`src/rtl/cpu_defs_pkg.sv`:
```
// Shared definitions for the single-cycle MIPS core front end: next-PC opcodes,
// fetch FSM encoding and the default reset vector.
package cpu_defs;

   typedef enum logic [1:0] {
      NPC_PLUS4  = 2'b00,
      NPC_BRANCH = 2'b01,
      NPC_JUMP   = 2'b10,
      NPC_JR     = 2'b11
   } npc_op_e;

   typedef enum logic [1:0] {
      S_IDLE  = 2'b00,
      S_FETCH = 2'b01,
      S_VALID = 2'b10,
      S_FAULT = 2'b11
   } fetch_state_e;

   localparam logic [31:0] DEFAULT_RESET_PC = 32'h0000_3000;

   // Word offset from a 16-bit branch immediate, already shifted to bytes.
   function automatic logic [31:0] branch_offset(input logic [15:0] imm);
      return {{14{imm[15]}}, imm, 2'b00};
   endfunction

endpackage

```
`src/rtl/npc_calc.sv`:
```
// Combinational next-PC generator; kept free of state so a pipelined core can
// reuse it unchanged.
module npc_calc
   import cpu_defs::*;
(
   input  logic [31:0] pc,
   input  logic [31:0] instr,
   input  logic [31:0] rs_data,
   input  logic [1:0]  npc_op,
   output logic [31:0] npc,
   output logic [31:0] pc_plus4
);

   npc_op_e op;
   logic    unused_instr_hi;

   assign op              = npc_op_e'(npc_op);
   assign pc_plus4        = pc + 32'd4;
   assign unused_instr_hi = ^instr[31:26];

   always_comb begin
      npc = pc_plus4;
      case (op)
         NPC_PLUS4:  npc = pc_plus4;
         NPC_BRANCH: npc = pc_plus4 + branch_offset(instr[15:0]);
         NPC_JUMP:   npc = {pc_plus4[31:28], instr[25:0], 2'b00};
         NPC_JR:     npc = rs_data;
         default:    npc = pc_plus4;
      endcase
   end

endmodule

```
`src/rtl/ifetch_unit.sv`:
```
// Instruction-fetch front end: owns the PC, fetches over a req/ack handshake,
// holds the instruction for decode and advances on commit.
module ifetch_unit
   import cpu_defs::*;
#(
   parameter logic [31:0] RESET_PC      = DEFAULT_RESET_PC,
   parameter int          FETCH_TIMEOUT = 255
)(
   input  logic        clk,
   input  logic        rst,
   output logic        imem_req,
   output logic [31:0] imem_addr,
   input  logic        imem_ack,
   input  logic [31:0] imem_rdata,
   output logic [31:0] instr,
   output logic [31:0] pc,
   output logic [31:0] pc_plus4,
   output logic        instr_valid,
   input  logic        commit,
   input  logic [1:0]  npc_op,
   input  logic [31:0] rs_data,
   output logic [31:0] retired,
   output logic        fault
);

   if (FETCH_TIMEOUT < 1 || FETCH_TIMEOUT > 65535) begin : g_bad_timeout
      $error("ifetch_unit: FETCH_TIMEOUT out of range 1..65535");
   end

   localparam logic [15:0] TO_LAST = 16'(FETCH_TIMEOUT - 1);

   fetch_state_e state_q, state_d;
   logic [31:0]  pc_q, pc_d;
   logic [31:0]  instr_q, instr_d;
   logic [31:0]  retired_q, retired_d;
   logic [15:0]  tcnt_q, tcnt_d;
   logic [31:0]  npc;

   npc_calc u_npc (
      .pc       (pc_q),
      .instr    (instr_q),
      .rs_data  (rs_data),
      .npc_op   (npc_op),
      .npc      (npc),
      .pc_plus4 (pc_plus4)
   );

   always_comb begin
      state_d   = state_q;
      pc_d      = pc_q;
      instr_d   = instr_q;
      retired_d = retired_q;
      tcnt_d    = tcnt_q;
      case (state_q)
         S_IDLE: begin
            state_d = S_FETCH;
            tcnt_d  = '0;
         end
         S_FETCH: begin
            // An ack on the timeout boundary cycle still completes the fetch.
            if (imem_ack) begin
               instr_d = imem_rdata;
               state_d = S_VALID;
            end else if (tcnt_q == TO_LAST) begin
               state_d = S_FAULT;
            end else begin
               tcnt_d = tcnt_q + 16'd1;
            end
         end
         S_VALID: begin
            if (commit) begin
               pc_d      = npc;
               retired_d = retired_q + 32'd1;
               // Misaligned target: pc keeps the bad address for debug.
               if (npc[1:0] == 2'b00) begin
                  state_d = S_FETCH;
                  tcnt_d  = '0;
               end else begin
                  state_d = S_FAULT;
               end
            end
         end
         S_FAULT: state_d = S_FAULT;
         default: state_d = S_IDLE;
      endcase
   end

   always_ff @(posedge clk) begin
      if (rst) begin
         state_q   <= S_IDLE;
         pc_q      <= RESET_PC;
         instr_q   <= '0;
         retired_q <= '0;
         tcnt_q    <= '0;
      end else begin
         state_q   <= state_d;
         pc_q      <= pc_d;
         instr_q   <= instr_d;
         retired_q <= retired_d;
         tcnt_q    <= tcnt_d;
      end
   end

   assign imem_req    = (state_q == S_FETCH);
   assign instr_valid = (state_q == S_VALID);
   assign fault       = (state_q == S_FAULT);
   assign imem_addr   = pc_q;
   assign pc          = pc_q;
   assign instr       = instr_q;
   assign retired     = retired_q;

endmodule

```
`config.mk`:
```
export PLATFORM = asap7
export DESIGN_NAME = ifetch_unit
export DESIGN_NICKNAME = d
export VERILOG_FILES = /design/src/rtl/cpu_defs_pkg.sv /design/src/rtl/npc_calc.sv /design/src/rtl/ifetch_unit.sv
export SDC_FILE = /design/constraint.sdc
export NUM_CORES = 1
export LEC_CHECK = 0
export ABC_AREA = 0
export BUFFER_PORTS_ARGS = -buffer_cell BUFx4_ASAP7_75t_R
export CORE_MARGIN = 3
export CORE_UTILIZATION = 30
export CORNER = TC
export CTS_CLUSTER_SIZE = 10
export DETAILED_ROUTE_END_ITERATION = 8
export SYNTH_ARGS = -nofsm -noshare
export SYNTH_HDL_FRONTEND = slang
export SYNTH_SLANG_ARGS = --single-unit
```
`constraint.sdc`:
```
# times in ps, capacitances in fF
create_clock -name clk -period 530 [get_ports clk]
set_input_delay 0 -clock clk [delete_from_list [all_inputs] [get_ports clk]]
set_output_delay 0 -clock clk [all_outputs]
set_load 2 [all_outputs]
```
Word level (Yosys, flattened, before mapping):

Index checks and enable logic that the tools add are counted.

* bitwise operators: 0
* div/mod/pow operators: 0
* add/subtract/negate cells: 4
* shift operators: 0
* reductions and logical operators: 8
* multiply operators: 0
* muxes and demuxes: 11
* eq/ne operators: 12
* order comparisons: 0

Operators with widths (count)
* $pmux 32 s4: 1
* $mux 16: 4
* $pmux 16 s3: 1
* $add 32x1->32 const B: 1
* $add 32x3->32 const B: 1
* $add 32x32->32: 1
* $add 16x1->16 const B: 1
* $eq 16x8->1 const B: 1
* $eq 2x2->1 const B: 4
* $mux 2: 4
* $pmux 2 s4: 1
* $logic_not 2->1: 3
* $reduce_and 2->1: 3
* $reduce_and 5->1: 1
* $eq 2x1->1 const B: 2
* $ne 2x1->1 const B: 2
* $ne 2x2->1 const B: 2
* $ne 3x1->1 const B: 1
* $reduce_bool 3->1: 1

* ROM bits: 0
* memories kept: 0
* memory bits (writable): 0
* output and inout bits: 163
* latch bits: 0
* bits in registers: 114

Depth between registers and ports, before layout:

* depth after elaboration: 7
* depth in mapped cells: 15

Hierarchy:

From an unflattened synthesis, not the netlist that was laid out.

* cell total of the unflattened synthesis: 1262
* area total of the unflattened synthesis: 145.392 um^2

By module, submodules not included
* ifetch_unit: cells an instance 648, area an instance 79.651 um^2, instances 1
* npc_calc: cells an instance 614, area an instance 65.741 um^2, instances 1

Worst setup path after synthesis:

No wires, ideal clock.

* path type: register to register
* from: register pc_q[2], in the netlist imem_addr[2]
* to: register pc_q[29], in the netlist imem_addr[29]
* cell stages (with the launch flop): 16
* path slack: 20.7 ps
* data required time: 509.6 ps
* arrival: 488.9 ps
* clock period less this slack: 509.3 ps
* path through: DFFHQNx1 BUFx4f OR5x1 OR4x1 BUFx6f BUFx3 OR3x1 XNOR2x2 BUFx2 NAND2x1 OA21x2 OR4x1 AO21x1 AO21x1 OA21x2 NAND2x1

* word-level cells in the longest chain between the ends: 3

RTL lines
* start, declared: line ifetch_unit.sv:33 `logic [31:0] pc_q, pc_d;`
* start signal, assigned: line ifetch_unit.sv:97 `pc_q <= pc_d;`
* $add 32x3->32: line npc_calc.sv:18 `assign pc_plus4 = pc + 32'd4;`
* net pc_plus4[27]: line ifetch_unit.sv:17 `output logic [31:0] pc_plus4,`
* $add 32x32->32: line npc_calc.sv:25 `NPC_BRANCH: npc = pc_plus4 + branch_offset(instr[15:0]);`
* $pmux 32 s4: line npc_calc.sv:23 `case (op)`

The timed path passes the listed nets, and every way through them passes these cells.
A chain may end at the register's enable or synchronous reset.

Worst setup path after layout:

* from: register pc_q[5], in the netlist imem_addr[5]
* to: register pc_q[25], in the netlist imem_addr[25]

* word-level cells in the longest chain between the ends: 3

RTL lines (line)
* $add 32x3->32 (*): npc_calc.sv:18
* $add 32x32->32: npc_calc.sv:25
* $pmux 32 s4 (*): npc_calc.sv:23

Mark *: on every way between the ends. The rest lies on a longest branch, timed or not.

==> impl_metrics.json <==
{
  "status": "finished, final reports clean",
  "cpMaxStageDelayCell": "OR5x1",
  "post-route-period-util_pct": 97.3,
  "synth-seq-cells": 114,
  "max-vdd-ir-drop_mv": 1.95,
  "die_w_um": 27.3,
  "fin_nets": 1607,
  "routed-wl-m4_um": 595,
  "worstReg2RegStart": "imem_addr[5]",
  "critPathLaunchType": "flip-flop",
  "path_cells": "OR5x1 > OR4x1 > BUFx6f > OR2x2 > NAND2x1 > INVx2 > OR4x1 > OA21x2 > OA22x2 > NAND2x2 > AOI21x1 > OR5x1 > NAND3x1 > BUFx2",
  "drt_iter0_markers": 314,
  "min_path_type": "input pin to flip-flop",
  "maxSlewHeadroom_pct": 29.8,
  "fmax_mhz": 1940,
  "root_buffer": "BUFx4",
  "critical_path_arrival_ps": 589,
  "slowest_delay_ps": 54,
  "ys_seq_area_share_pct": 24.4,
  "via_count": 12500,
  "grt.overflow.total": 0,
  "dr.pass1.iters": 4,
  "r2r_slack_ps": 14,
  "crit_buf_inv": 3,
  "syn_nets": 1240,
  "tns_ps": 0,
  "skew_ps": 11.3,
  "cp.required_ps": 604,
  "cts_made_buffers": 17,
  "cp_top_family": "simple AND/OR/NAND/NOR gates",
  "path_max_fanout": 17,
  "end_kind": "flip-flop",
  "syn_avg_cell_area_sq_um": 0.116,
  "r2r_cells": 14,
  "m2_length_um": 1630,
  "netlist_area_sq_um": 136,
  "finalSetupViolCount": 0,
  "place_area_sq_um": 159,
  "cts_tree": "done",
  "cts.sinks": 114,
  "design_area_sq_um": 179,
  "synth_compound_area_share_pct": 28.6,
  "insertion_delay_ps": 92,
  "drv_cap": 0,
  "layout_common_cells": "BUFx4, BUFx2, INVx1",
  "crit_cells": 14,
  "io_buffer_count": 232,
  "synthFlopType": "DFFHQNx1",
  "crit_start": "imem_addr[5]",
  "synthArstFlopShare_pct": 0,
  "drive_gt1_share_pct": 52.0,
  "grt_pass1_wl_um": 6900,
  "wl_m3_um": 2240,
  "synth_xor_area_share_pct": 9.08,
  "h-tree-depth": 4,
  "final_common_cell": "BUFx4",
  "area_delta_synth_final_pct": 31.8,
  "grt_use_total_pct": 7.50,
  "min_from": "rs_data[6]",
  "synthAdderAreaFrac_pct": 0.879,
  "wl_per_cell_um": 2.78,
  "hold_violations": 0,
  "hpwl_um": 3580,
  "avgViaCountPerCell": 7.35,
  "synthCells": 1168,
  "chipHeight_um": 27.3,
  "worst_slew_pin_slew_ps": 225,
  "place_congestion": 0.576,
  "clockBufferDepth": 2,
  "row_count": 77,
  "start_util_pct": 30.8,
  "leakagePower_nw": 192,
  "fp.dieArea_sq_um": 745,
  "powerDensity_mw_per_mm2": 5000,
  "core_area_sq_um": 441,
  "hold_depth": 6,
  "grt_pass1_vias": 11500,
  "critical_path_class": "flip-flop to flip-flop",
  "clk_pin_slew_worst_paths_ps": 16,
  "ys_types": 44,
  "drv_slew": 0,
  "io_pins": 233,
  "power_w": 0.000896,
  "synth_warnings": 1,
  "grt_start_max_net_pins": 52,
  "routed_wl_um": 4730,
  "post-route-min-period_ps": 516,
  "antenna_left": 0,
  "synth_comb_area_leader": "compound AO/OA/AOI/OAI gates",
  "rsz0062_at_grt": "no",
  "diodes": 0,
  "yosys.area_share.simple_pct": 26.5,
  "drc": 0
}
==> routing by layer <==
metal / vias up / track usage (%) / part of all wire [%]
M1: 4760 / - / -
M7: - / 0 / 0
M3: 783 / 15.1 / 47
M5: 2 / 2.77 / 5.6
M6: 0 / 0 / 0.063
M2: 6771 / 14.9 / 34
M4: 193 / 3.83 / 13
==> worst min-delay path: cells and delay by family <==
kind	cells	cell delay [ps]
compound gates	3	71
simple gates	2	16
buf+inv	1	22
==> stage by stage <==
step	hold WS (ps)	utilization [%]	std cells	worst slack, ps
CTS	0.466	40.6	1699	13.7
global route	0.0978	40.7	1702	1.90
finish	4.83	40.7	1702	14.3
floorplan	19.4	-	1168	20.7
global placement	43.3	36.1	1480	32.5
detailed placement	43.4	36.1	1480	29.7
==> what timing repair did <==
action	in CTS	in global routing
resized for setup	0	1
hold buffers	187	1
endpoints found under the setup margin	0	1
setup buffers	0	2
endpoints found under the hold margin	63	1
==> cells in the mapped netlist (9+ instances only) <==
| cell type | n | area, sq um |
|---|---|---|
| AO21x1 | 105 | 9.19 |
| AO221x1 | 23 | 3.35 |
| OA21x2 | 51 | 5.21 |
| NOR2x1 | 29 | 2.54 |
| OR3x1 | 64 | 5.60 |
| BUFx2 | 99 | 7.22 |
| XOR2x2 | 13 | 2.08 |
| INVx1 | 139 | 6.08 |
| NAND2x1 | 59 | 5.16 |
| AND4x1 | 14 | 1.43 |
| AND2x2 | 66 | 5.77 |
| AOI21x1 | 18 | 2.10 |
| DFFHQNx1 | 114 | 33.2 |
| NAND3x1 | 9 | 1.44 |
| XNOR2x2 | 64 | 10.3 |
| OAI21x1 | 38 | 4.43 |
| AND3x1 | 54 | 4.72 |
| OR4x1 | 38 | 3.88 |
| OR2x2 | 31 | 2.71 |
| OA211x2 | 57 | 6.65 |
==> report_power, final <==
| group | internal (W) | leakage [nW] | total, W | switching, W |
|---|---|---|---|---|
| Combinational | 0.000153 | 159 | 0.000293 | 0.000141 |
| Clock | 0.000174 | 7.78 | 0.000313 | 0.000139 |
| Sequential | 0.000276 | 25.2 | 0.000290 | 0.0000137 |
| Total | 0.000603 | 192 | 0.000896 | 0.000293 |
==> final cells by class <==
cell class,count,area [sq um]
Inverter,143,6.34
Fill cell,2140,262
Clock inverter,13,2.22
Timing Repair Buffer,455,40.6
Clock buffer,19,4.01
Tap cell,154,4.49
Sequential cell,114,33.2
Multi-Input combinational cell,804,88.5
==> flip-flops by register name (all words and copies together), names as in the netlist <==
name	flops
state_q	2
imem_addr	32
retired	32
instr	32
tcnt_q	16
==> worst paths after layout <==
check                  end
min reg2reg    retired[22]
min           imem_addr[6]
max          imem_addr[25]
max reg2reg  imem_addr[25]
==> logic make-up after synthesis <==
kind of cell,Yosys count
AND/OR/NAND/NOR,385
AO/OA/AOI/OAI,334
buffers and inverters,250
flip-flops,114
XOR/XNOR,77
adder cells (fa/ha/maj),8
Power figures use the tool's default switching activity.
